[config.mk]
export PLATFORM = asap7
export DESIGN_NAME = seg_capture
export DESIGN_NICKNAME = d
export VERILOG_FILES = /design/src/rtl/seg_pkg.sv /design/src/rtl/seg7_to_hex.sv /design/src/rtl/seg_capture.sv
export SDC_FILE = /design/constraint.sdc
export NUM_CORES = 1
export LEC_CHECK = 0
export BUFFER_PORTS_ARGS = -buffer_cell BUFx2_ASAP7_75t_R
export CORE_UTILIZATION = 45
export CORNER = BC
export DETAILED_ROUTE_END_ITERATION = 8
export PLACE_DENSITY = 0.67
export RECOVER_POWER = 25
export REMOVE_ABC_BUFFERS = 1
export SYNTH_ARGS = -nofsm -noshare
export SYNTH_HDL_FRONTEND = slang
export SYNTH_SLANG_ARGS = --single-unit
[constraint.sdc]
# times in ps, capacitances in fF
create_clock -name clk -period 220 [get_ports clk]
set_input_delay 33 -clock clk [delete_from_list [all_inputs] [get_ports clk]]
set_output_delay 33 -clock clk [all_outputs]
set_load 1 [all_outputs]
[src/rtl/seg_pkg.sv]
// seg_pkg: shared 7-segment constants for the seg_capture receive path
package seg_pkg;
  localparam int NDIG = 4;
  localparam int SEG_A = 0;
  localparam int SEG_G = 6;
  localparam logic [6:0] SEG_0 = 7'h3F, SEG_1 = 7'h06, SEG_2 = 7'h5B, SEG_3 = 7'h4F;
  localparam logic [6:0] SEG_4 = 7'h66, SEG_5 = 7'h6D, SEG_6 = 7'h7D, SEG_7 = 7'h07;
  localparam logic [6:0] SEG_8 = 7'h7F, SEG_9 = 7'h6F, SEG_A_HEX = 7'h77, SEG_B_HEX = 7'h7C;
  localparam logic [6:0] SEG_C_HEX = 7'h39, SEG_D_HEX = 7'h5E, SEG_E_HEX = 7'h79, SEG_F_HEX = 7'h71;
  localparam logic [6:0] SEG_TAB [16] = '{SEG_0, SEG_1, SEG_2, SEG_3, SEG_4, SEG_5, SEG_6, SEG_7,
    SEG_8, SEG_9, SEG_A_HEX, SEG_B_HEX, SEG_C_HEX, SEG_D_HEX, SEG_E_HEX, SEG_F_HEX};
endpackage

[src/rtl/seg7_to_hex.sv]
// seg7_to_hex: active-high gfedcba pattern to hex nibble, ok=0 when no table entry matches
module seg7_to_hex
  import seg_pkg::*;
(
  input  logic [6:0] pat,
  output logic       ok,
  output logic [3:0] hex
);
  always_comb begin
    ok = 1'b0;
    hex = 4'h0;
    for (int i = 0; i < 16; i++) begin
      if (pat == SEG_TAB[i]) begin
        ok = 1'b1;
        hex = 4'(i);
      end
    end
  end
endmodule

[src/rtl/seg_capture.sv]
// seg_capture: samples a multiplexed active-low 7-segment bus and rebuilds coherent 4-digit frames
module seg_capture
  import seg_pkg::*;
#(
  parameter int SETTLE  = 16,
  parameter int TIMEOUT = 1000000,
  parameter int CNT_W   = 32
) (
  input  logic       clk,
  input  logic       rst_n,
  input  logic [3:0] an,
  input  logic [7:0] seg,
  input  logic [3:0] dp,
  output logic [7:0] digit_a,
  output logic [7:0] digit_b,
  output logic [7:0] digit_c,
  output logic [7:0] digit_d,
  output logic [3:0] dp_out,
  output logic [3:0] hex_a,
  output logic [3:0] hex_b,
  output logic [3:0] hex_c,
  output logic [3:0] hex_d,
  output logic [3:0] hex_ok,
  output logic       frame_valid,
  output logic       stale
);
  logic [15:0] s1, s2, prv;
  logic [3:0] an_s, dp_s, sel, seen, seen_nx, sh_dp, dec_ok;
  logic [7:0] seg_s;
  logic [7:0] sh_seg [NDIG];
  logic [3:0] dec_hex [NDIG];
  logic [CNT_W-1:0] cnt, tcnt;
  logic armed, frame_go, valid, same, cap, to;
  assign an_s = s2[15:12];
  assign seg_s = s2[11:4];
  assign dp_s = s2[3:0];
  assign sel = ~an_s;
  assign valid = $onehot(sel);
  assign same = s2 == prv;
  assign cap = armed && valid && same && cnt == CNT_W'(SETTLE - 2);
  assign to = !cap && tcnt == CNT_W'(TIMEOUT - 1);
  assign seen_nx = (frame_go || to ? 4'h0 : seen) | (cap ? sel : 4'h0);
  for (genvar i = 0; i < NDIG; i++) begin : g_dec
    seg7_to_hex u_dec (.pat(sh_seg[i][SEG_G:SEG_A]), .ok(dec_ok[i]), .hex(dec_hex[i]));
  end
  always_ff @(posedge clk) begin
    if (!rst_n) begin
      s1 <= '0;
      s2 <= '0;
      prv <= '0;
      cnt <= '0;
      tcnt <= '0;
      armed <= 1'b0;
      seen <= '0;
      frame_go <= 1'b0;
      for (int i = 0; i < NDIG; i++) sh_seg[i] <= '0;
      sh_dp <= '0;
      {digit_a, digit_b, digit_c, digit_d} <= '0;
      {hex_a, hex_b, hex_c, hex_d} <= '0;
      dp_out <= '0;
      hex_ok <= '0;
      frame_valid <= 1'b0;
      stale <= 1'b1;
    end else begin
      s1 <= {an, seg, dp};
      s2 <= s1;
      prv <= s2;
      cnt <= (!valid || !same) ? '0 : (cnt == CNT_W'(SETTLE - 1)) ? cnt : cnt + 1'b1;
      armed <= (!valid || cap) ? 1'b0 : (an_s != prv[15:12]) ? 1'b1 : armed;
      tcnt <= cap ? '0 : (tcnt == CNT_W'(TIMEOUT - 1)) ? tcnt : tcnt + 1'b1;
      seen <= seen_nx;
      frame_go <= cap && &seen_nx;
      for (int i = 0; i < NDIG; i++) begin
        if (cap && sel[i]) begin
          sh_seg[i] <= ~seg_s;
          sh_dp[i] <= ~dp_s[i];
        end
      end
      frame_valid <= frame_go;
      if (frame_go) begin
        {digit_d, digit_c, digit_b, digit_a} <= {sh_seg[3], sh_seg[2], sh_seg[1], sh_seg[0]};
        {hex_d, hex_c, hex_b, hex_a} <= {dec_hex[3], dec_hex[2], dec_hex[1], dec_hex[0]};
        dp_out <= sh_dp;
        hex_ok <= dec_ok;
      end
      stale <= frame_go ? 1'b0 : to ? 1'b1 : stale;
    end
  end
endmodule

==> run metrics, run 1 <==
Post-Synthesis Cells 1000; # DRC 0; Seq/Total Area, Yosys 0.454; clk slew on worst S/H paths 12 ps; Setup CP Type reg2reg; grt ovf 0; ANT cells 0; Vias per Instance 6.88; Fin. Hold Viols 0; Synth area leader DFFHQNx1; wire length on M3 around 1.2 mm; switching fraction of total power 0.208; TritonCTS clock tree done; shortest period the worst path allows 227 ps; clock power share 0.426; Int Pwr 2200 uW; Worst Clk Skew 5.24 ps; initial core utilization 0.454; # nets final 1274; max_cap viols 0; Final period util 1.03; Util after Layout 0.555; initial DRC count between 200 and 250; RSZ-0062 raised after global routing true; area share of the largest cell type after synthesis 0.454; drt total wl roughly 2.5 mm; buffers added on ports 75; number of detailed-route iterations in the first pass 5; Area Overhead vs Synth 22.2%; worst slew pin tran roughly 120 ps; Largest stage delay, worst path 39 ps; # clock sinks 212; Max Slew Vio Count 0; Arr. time, crit path 292 ps; Worst Slack Setup Final -6.67 ps; sequential group share of total power 0.532; H-tree Lvls 1; Gate power share 0.042; Worst VDD drop 5.03 mV; Synth Register Bits between 200 and 250; M2 WL around 1.1 mm; share of cells above drive strength 1 0.446; fmax 4410 MHz; top_reg_cell synth DFFHQNx1; CP Cell Sequence AND4x1, AND5x1, AND4x2, AND5x2, NOR2x2, BUFx6f, AND2x2; maximum clock path buffer count 3; Sw Pwr 578 uW; worst hold slack ~8.7 ps; failing checks setup timing; core area 300 sq um; HPWL after detailed placement about 1.8 mm; cts bufs inserted 25; Cell Rows 64; setup violators final 51; outcome finished, violations left; CP required roughly 290 ps; first-pass GRT wire length approximately 4.1 mm; gpl congestion 0.546; Mean Syn Cell Area 0.136 sq um; Vias roughly 9600; Root Driver BUFx4; async set-or-reset flop fraction in the synthesized netlist 0; die width 19.4 um; Pleak 0.121 uW; power density cells roughly 17000 nW/um^2; Crit Path Max Fanout 13; IO Count 76; total die area about 380 sq um; total track usage 0.0796; Startpoint Class register; M4 Routed Length 185 um; Post-Syn Area 136 sq um; synth warn 1; routed len/inst 1.81 um; min-delay worst type in2reg; leading post-synthesis cells by cell area DFFHQNx1, NAND2x1, OA211x2; vias in the first global route 8786; post-synthesis cell type count 40; ANT nets after route 0; CP max-delay cell DFFHQNx1; CP endpoint kind register; Slew headroom 0.624; worst skew pair latency 72 ps; largest net degree at the start of global routing 40; die height approximately 19 um
==> power by group through the flow <==
stage / Clock, uW / Sequential [uW] / Combinational, uW
3_5_place_dp: 0 / 1520 / 92.4
2_1_floorplan: 0 / 1530 / 47.4
3_3_place_gp: 0 / 1520 / 92.0
6_report: 1180 / 1480 / 116
4_1_cts: 1190 / 1480 / 114
5_1_grt: 1240 / 1480 / 121
==> critical path: cells and delay by family (launching register included) <==
family | cells | cell delay [ps]
buffers and inverters | 1 | 21
flip-flops | 1 | 39
AND/OR/NAND/NOR | 6 | 156
==> kinds of logic (layout without fill, tap and decap cells) <==
logic type	count (synthesis)	after routing	share of synthesized area
buf+inv	163	432	0.0665
simple gates	411	413	0.280
xor+xnor	35	35	0.0413
compound gates	179	182	0.158
flops	212	212	0.454
==> cell usage in the layout, fill, tap and decap left out, types with 25 or more instances in the layout <==
cell type and count:
OR2x2 25, NOR2x1 53, OA211x2 58, BUFx2 139, AND3x1 70, OR3x1 45, OR4x1 30, AND4x1 26
DFFHQNx1 208, AND2x2 46, AO22x2 36, BUFx3 130, INVx1 111, NAND2x1 79
==> state kept, by name, summed over array words and instances, names as in the netlist, 8 cells and up <==
| register | flops |
|---|---|
| cnt | 32 |
| s2 | 16 |
| sh_seg | 32 |
| digit_d | 8 |
| digit_b | 8 |
| digit_a | 8 |
| s1 | 16 |
| tcnt | 32 |
| digit_c | 8 |
| prv | 16 |
==> cells in the mapped netlist, drive strengths merged (27+ instances only) <==
| cell type | count |
|---|---|
| DFFHQN | 212 |
| INV | 111 |
| NAND2 | 79 |
| AND3 | 74 |
| OA211 | 58 |
| NOR2 | 53 |
| BUF | 52 |
| AND2 | 49 |
| OR3 | 46 |
| AO22 | 36 |
| OR4 | 31 |
| AND4 | 27 |
==> final cells by class <==
class,count,area (sq um)
fillers,1490,133
multi-input cells,630,66.5
clock buffers,44,6.09
repair buffers,276,23.2
inverters,111,4.86
flip-flops and latches,212,61.9
well taps,128,3.73
clock inverters,1,0.0729
==> routing by layer <==
| layer | track usage | vias to the layer above | part of all wire |
|---|---|---|---|
| M7 | 0 | - | 0 |
| M6 | 0 | 0 | 0 |
| M5 | 0.0155 | 0 | 0.026 |
| M4 | 0.0173 | 66 | 0.073 |
| M3 | 0.153 | 435 | 0.46 |
| M2 | 0.202 | 5163 | 0.44 |
| M1 | - | 3983 | - |
==> final timing paths <==
check / cells past startpoint / startpoint / slack (ps) / to
setup / recovery: 7 / cnt[14]$_SDFFE_PP0N_ / -7 / tcnt[17]$_SDFFE_PP0N_
hold / removal: 5 / an[3] / 9 / s1[15]$_SDFF_PN0_
setup reg to reg: 7 / cnt[14]$_SDFFE_PP0N_ / -7 / tcnt[17]$_SDFFE_PP0N_
hold reg to reg: 1 / s1[3]$_SDFF_PN0_ / 30 / s2[3]$_SDFF_PN0_
==> timing repair <==
action                                  in CTS  in global routing
hold buffers                                48                  1
gates resized for setup                     13                 10
pin swaps                                   18                 29
cloned                                       6                  1
endpoints found under the setup margin      77                 82
setup buffers                                7                  8
hold endpoints to repair                    16                  7
==> metrics by stage <==
step	instances	instance area (sq um)	setup TNS, ps	setup slack (ps)	power, uW
finish	1402	166	-131	-6.67	2770
global route	1402	166	-461	-10.8	2840
CTS	1392	165	-67.7	-4.70	2780
detailed placement	1286	154	-882	-17.5	1610
global placement	1286	154	-791	-16.3	1610
floorplan	948	132	-9790	-216	1570
(Power assumes the default switching activity.)
==> run 2: changes to the inputs <==
SETUP_SLACK_MARGIN = 10.0   (was default)
==> run 2 against run 1 <==
  * The run still ends with setup timing unresolved
  * Critical path depth is the same
  * Setup slack is essentially flat
  * Flip-flop and latch count is the same
  * Highest routed layer unchanged
  * Sequential share of layout area is essentially flat
  * Via count shrank 0.15%
  * Total power is essentially flat
  * Global-route usage grew 0.062 points
  * Largest cell class unchanged
  * Clock skew is essentially flat
==> run metrics, run 2 (synthesis gave the netlist of run 1 again) <==
die width 19.4 um (unchanged); Vias per Instance 6.87 (-0.22%); Startpoint Class register; Setup CP Type reg2reg; Int Pwr 2200 uW (about the same); Cell Rows 64 (unchanged); share of cells above drive strength 1 0.447 (+0.00122); post-place setup slack -17.5 ps (unchanged); cts bufs inserted 25 (unchanged); Largest stage delay, worst path 39 ps (about the same); final setup TNS -177 ps (-45.4 ps); routed len/inst 1.82 um (+0.64%); ANT cells 0 (unchanged); # clock sinks 212 (unchanged); grt ovf 0 (unchanged); TritonCTS clock tree done; maximum clock path buffer count 3 (unchanged); Fin. Hold Viols 0 (unchanged); # DRC 0 (unchanged); outcome finished, violations left; first-pass GRT wire length 4.14 mm (+0.56%); CP endpoint kind register; number of detailed-route iterations in the first pass 4 (-1); min-delay worst type in2reg; Final period util 1.03 (about the same); buffers added on ports 75 (unchanged); Root Driver BUFx4; total track usage 0.0803 (+0.000617); most frequent cells in the layout DFFHQNx1, BUFx2, BUFx3; worst slew pin tran 117 ps (-3.61 ps); sequential group share of total power 0.532 (about the same); Area Overhead vs Synth 22.3% (about the same); Crit Path Max Fanout 12 (-1); Sw Pwr 579 uW (about the same); Max Slew Vio Count 0 (unchanged); H-tree Lvls 1 (unchanged); placed cell count 1286 (unchanged); ANT nets after route 0 (unchanged); die height 19.4 um (unchanged); Slew headroom 0.635 (+0.0113); final instance area 166 sq um (about the same); CP required 284 ps (about the same); total die area 376 sq um (unchanged); worst hold slack 8.76 ps (+0.0408 ps); HPWL after detailed placement 1.79 mm (unchanged); Arr. time, crit path 291 ps (about the same); Worst Clk Skew 5.23 ps (-0.00486 ps); most common cell after layout, fill and taps aside DFFHQNx1; largest net degree at the start of global routing 40 (unchanged); non-filler cells, final 1403 (+0.071%); setup violators final 55 (+7.8%); placed cell area 154 sq um (unchanged); initial core utilization 0.454 (unchanged); Regs by FF count cnt: 32 flops, sh_seg: 32 flops, tcnt: 32 flops; failing checks setup timing; multi-input logic area 66.5 sq um (about the same); CP Cell Sequence AND4x1, AND5x1, AND4x2, AND5x2, NOR2x2, BUFx6f, AND2x2; gpl congestion 0.546 (unchanged); fillcell total 1490 (unchanged); Pleak 0.121 uW (about the same); drt total wl 2.55 mm (+0.71%); worst skew pair latency 72 ps (about the same); clock power share 0.426 (about the same); RSZ-0062 raised after global routing true; initial DRC count 163 (-24%); Gate power share 0.042 (about the same); shortest period the worst path allows 227 ps (+0.0292 ps); fmax 4410 MHz (about the same); Worst VDD drop 5.03 mV (-0.13%); clk slew on worst S/H paths 12 ps (about the same); switching fraction of total power 0.209 (about the same); Vias 9633 (-0.15%); max_cap viols 0 (unchanged); Register Area 61.9 sq um (about the same); power density cells 16700 nW/um^2 (about the same); IO Count 76 (unchanged); # nets final 1275 (+0.078%); Worst Slack Setup Final -6.70 ps (-0.0292 ps); vias in the first global route 8814 (+0.32%); CP max-delay cell DFFHQNx1; core area 300 sq um (unchanged)
## run 2: cell count changes in the layout (fill, tap and decap cells not counted), sizes merged
cell | before | now
BUF | 320 | 321
## run 2: worst max-delay path: cells and delay by family, from the launching register on
kind                   cells  cell delay, ps
buffers and inverters      1              20
flip-flops                 1              39
AND/OR/NAND/NOR            6             155
## run 2: cell type report
| cell class | instances | share of cell area |
|---|---|---|
| inverters | 111 | 0.0292 |
| flip-flops and latches | 212 | 0.372 |
| well taps | 128 | 0.0224 |
| multi-input cells | 630 | 0.400 |
| clock buffers | 44 | 0.0366 |
| clock inverters | 1 | 0.000438 |
| repair buffers | 277 | 0.140 |
## run 2: through the flow
| stage | util | total power, uW |
|---|---|---|
| 2_1_floorplan | - | 1570 |
| 3_3_place_gp | 0.513 | 1610 |
| 3_5_place_dp | 0.513 | 1610 |
| 4_1_cts | 0.553 | 2780 |
| 5_1_grt | 0.556 | 2840 |
| 6_report | 0.556 | 2770 |
## run 2: what timing repair did
| action | in CTS | in global routing |
|---|---|---|
| hold endpoints to repair | 16 | 7 |
| pin swaps | 46 | 22 |
| endpoints found under the setup margin | 87 | 104 |
| hold buffers | 48 | 1 |
| gates cloned | 7 | 1 |
| resized for setup | 19 | 7 |
| setup buffers | 10 | 6 |
## run 2: power by group through the flow
stage / logic [uW] / registers [uW] / clock network (uW)
floorplan: 47.4 / 1530 / 0
global placement: 92.0 / 1520 / 0
detailed placement: 92.4 / 1520 / 0
CTS: 116 / 1480 / 1190
global route: 122 / 1480 / 1240
finish: 117 / 1480 / 1180
## run 2: routing by layer
layer / track usage / routed length [um]
M7: 0 / 0
M6: 0 / 0
M5: 0.0155 / 66
M4: 0.0173 / 182
M3: 0.155 / 1170
M2: 0.202 / 1130
## run 2: path summary, 6_finish.rpt
| path | start | endpoint | slack [ps] | cells past startpoint |
|---|---|---|---|---|
| max | cnt[14]$_SDFFE_PP0N_ | tcnt[29]$_SDFFE_PP0N_ | -7 | 7 |
| min | an[3] | s1[15]$_SDFF_PN0_ | 9 | 5 |
| max reg2reg | cnt[14]$_SDFFE_PP0N_ | tcnt[29]$_SDFFE_PP0N_ | -7 | 7 |
| min reg2reg | s1[3]$_SDFF_PN0_ | s2[3]$_SDFF_PN0_ | 30 | 1 |
==> run 3: changes to the inputs <==
ABC_AREA = 1   (was default)
==> run 3 against run 2 <==
  * The run still ends with setup timing unresolved
  * Clock skew decreased by 0.34 ps
  * Flip-flop and latch count stayed put
  * Sequential power hardly changed
  * Via count increased by 6.2%
  * Global-route usage about the same
  * Synthesized area up 8.4%
  * Clock power increased by 10%
  * Hold slack got worse by 1.7 ps
  * Critical path type unchanged
  * Critical endpoint is now sh_seg[2][6]$_SDFFCE_PN0P_
  * Largest cell class unchanged
==> run metrics, run 3 <==
worst reg2reg setup slack -2 ps (+5 ps); Arr. time, crit path 279 ps (-12 ps); shortest period the worst path allows 222 ps (-4.84 ps); Slew headroom 0.692 (+0.0566); worst slew pin tran 98.7 ps (-18.1 ps); maximum clock path buffer count 3 (unchanged); Seq/Total Area, Yosys 0.419 (-0.0351); Worst Clk Skew 4.90 ps (-0.336 ps); worst skew pair latency 72 ps (about the same); Regs by FF count cnt: 32 flops, sh_seg: 32 flops, tcnt: 32 flops; die height 20.1 um (+3.7%); RSZ-0062 raised after global routing true; clk slew on worst S/H paths 13 ps (about the same); Area Overhead vs Synth 20.4%; Vias 10200 (+6.2%); most used cell along the critical path NOR2x2; Vias per Instance 6.60 (-3.9%); largest net degree at the start of global routing 53 (+33%); Synth area leader DFFHQNx1; async set-or-reset flop fraction in the synthesized netlist 0 (unchanged); drt total wl 2.69 mm (+5.4%); total track usage 0.0798 (-0.000468); fillcell total 1660 (+11%); number of detailed-route iterations in the first pass 4 (unchanged); Power Total 2940 uW (+6.1%); Cell Rows 66 (+3.1%); most common cell in the netlist DFFHQNx1; Setup CP Type reg2reg; top_reg_cell synth DFFHQNx1; synth warn 1 (unchanged); share of cells above drive strength 1 0.352 (-0.0954); setup violators final 14 (-75%); most common cell after layout, fill and taps aside DFFHQNx1; Synth Register Bits 212 (unchanged); # clock sinks 212 (unchanged); total die area 404 sq um (+7.5%); ANT cells 0 (unchanged); # nets final 1418 (+11%); worst r2r src s2[14]$_SDFF_PN0_; Worst Slack Setup Final -1.86 ps (+4.84 ps); initial core utilization 0.459 (+0.00460); CP max-delay cell DFFHQNx2; routed len/inst 1.73 um (-4.7%); post-synthesis cell type count 40 (unchanged); critical path startpoint s2[14]$_SDFF_PN0_; outcome finished, violations left; R2R cell count 10 (+3); ANT nets after route 0 (unchanged); max_cap viols 0 (unchanged); Worst VDD drop 4.67 mV (-7.0%); Post-Synthesis Cells 1163 (+16%); most frequent cells in the layout DFFHQNx1, INVx1, BUFx2; FF-to-FF End sh_seg[2][6]$_SDFFCE_PN0P_; power density cells 16600 nW/um^2 (-0.61%); failing checks setup timing; Startpoint Class register; first-pass GRT wire length 4.43 mm (+7.1%); Pleak 0.121 uW (+0.20%); IO Count 76 (unchanged); Hold Startpoint dp[1]; Root Driver BUFx4; die width 20.1 um (+3.7%); Fin. Hold Viols 0 (unchanged); Util after Layout 0.553 (-0.00302); # DRC 0 (unchanged); min-delay worst type in2reg; fmax 4510 MHz (+2.2%); leading post-synthesis cells by cell area DFFHQNx1, NOR2x1, NAND2x1; Crit Path Max Fanout 8 (-4); core area 321 sq um (+7.3%); worst hold slack 7.03 ps (-1.72 ps); Max Slew Vio Count 0 (unchanged); CP endpoint kind register; gpl congestion 0.560 (+2.5%); Mean Syn Cell Area 0.127 sq um (-6.8%); HPWL after detailed placement 1.96 mm (+9.7%); initial DRC count 158 (-3.1%); Post-Syn Area 148 sq um (+8.4%); synth cell count leaders DFFHQNx1, INVx1, NOR2x1, NAND2x1, AND3x1; Final period util 1.01 (-0.0220); cts bufs inserted 25 (unchanged); H-tree Lvls 1 (unchanged); CP Cell Sequence XOR2x1, NOR2x1, NOR2x2, NAND3x2, NOR3x2, NOR2x2, BUFx6f, NOR2x2, BUFx6f, OAI22x1; TritonCTS clock tree done; Largest stage delay, worst path 52 ps (+12 ps); CP required 277 ps (-8 ps); grt ovf 0 (unchanged); area share of the largest cell type after synthesis 0.419 (-0.0351); buffers added on ports 75 (unchanged); Setup crit end sh_seg[2][6]$_SDFFCE_PN0P_; vias in the first global route 9695 (+10%)
run 3: cell types whose count changed after synthesis, moves of 20 or more:
cell     change
OR2x2       -20
OR3x1       -42
AOI21x1     +32
OA211x2     -53
NOR2x1      +69
AO22x2      -36
NAND2x1     +20
OA21x2      +51
INVx1       +79
OAI22x1     +31
run 3: critical path, delay by kind of cell (launching register included):
kind	cells	cell delay, ps
and+or+nand+nor	6	83
DFF	1	52
buffers and inverters	2	35
xor gates and xnor gates	1	22
AOI/OAI and AO/OA	1	9
run 3: worst min path at each step:
stage | to | cells after the start
final | s1[1]$_SDFF_PN0_ | 5
after global routing | s1[9]$_SDFF_PN0_ | 5
after CTS | s1[15]$_SDFF_PN0_ | 5
after detailed placement | s2[12]$_SDFF_PN0_ | 1
after global placement | s2[1]$_SDFF_PN0_ | 1
after floorplan | stale$_SDFFE_PN1P_ | 1
run 3: repair_timing:
action / CTS / global route
setup buffers: 4 / 5
setup endpoints to repair: 96 / 99
resized for setup: 20 / 24
hold endpoints to repair: 17 / 0
cloned: 2 / 2
pin swaps: 20 / 29
hold buffers: 50 / 0
run 3: layer usage:
metal  wire, um  GRT usage
M7            0          0
M6            0          0
M5           71     0.0166
M4          169     0.0159
M3         1320      0.164
M2         1120      0.190
run 3: layout make-up:
type,count,area (sq um),share of cell area
Tap cell,132,3.85,0.0217
Inverter,193,8.57,0.0483
Timing Repair inverter,1,0.0583,0.000328
Multi-Input combinational cell,716,75.2,0.423
Clock buffer,43,6.60,0.0372
Sequential cell,212,61.9,0.348
Clock inverter,3,0.219,0.00123
Timing Repair Buffer,251,21.2,0.120
run 3: per-stage QoR:
| step | instances | TNS (ps) | setup slack (ps) | instance area (sq um) |
|---|---|---|---|---|
| finish | 1551 | -18.4 | -1.86 | 178 |
| global route | 1551 | -366 | -10.2 | 178 |
| CTS | 1544 | -118 | -6.30 | 176 |
| detailed placement | 1442 | -489 | -14.4 | 164 |
| global placement | 1442 | -232 | -11.0 | 164 |
| floorplan | 1121 | -17723 | -194 | 144 |
run 3: power breakdown:
group	total, uW	leakage [uW]	internal [uW]	switching, uW
registers	1480	0.0350	1470	9.22
clock network	1300	0.00579	762	534
logic	170	0.0806	87.4	82.5
run 3: logic make-up (layout without fill, tap and decap cells):
family,Yosys count,count (layout),synth area share
and+or+nand+nor,470,470,0.304
buffers and inverters,235,491,0.0794
AOI/OAI and AO/OA,224,224,0.174
DFF,212,212,0.419
xor gates and xnor gates,22,22,0.0243
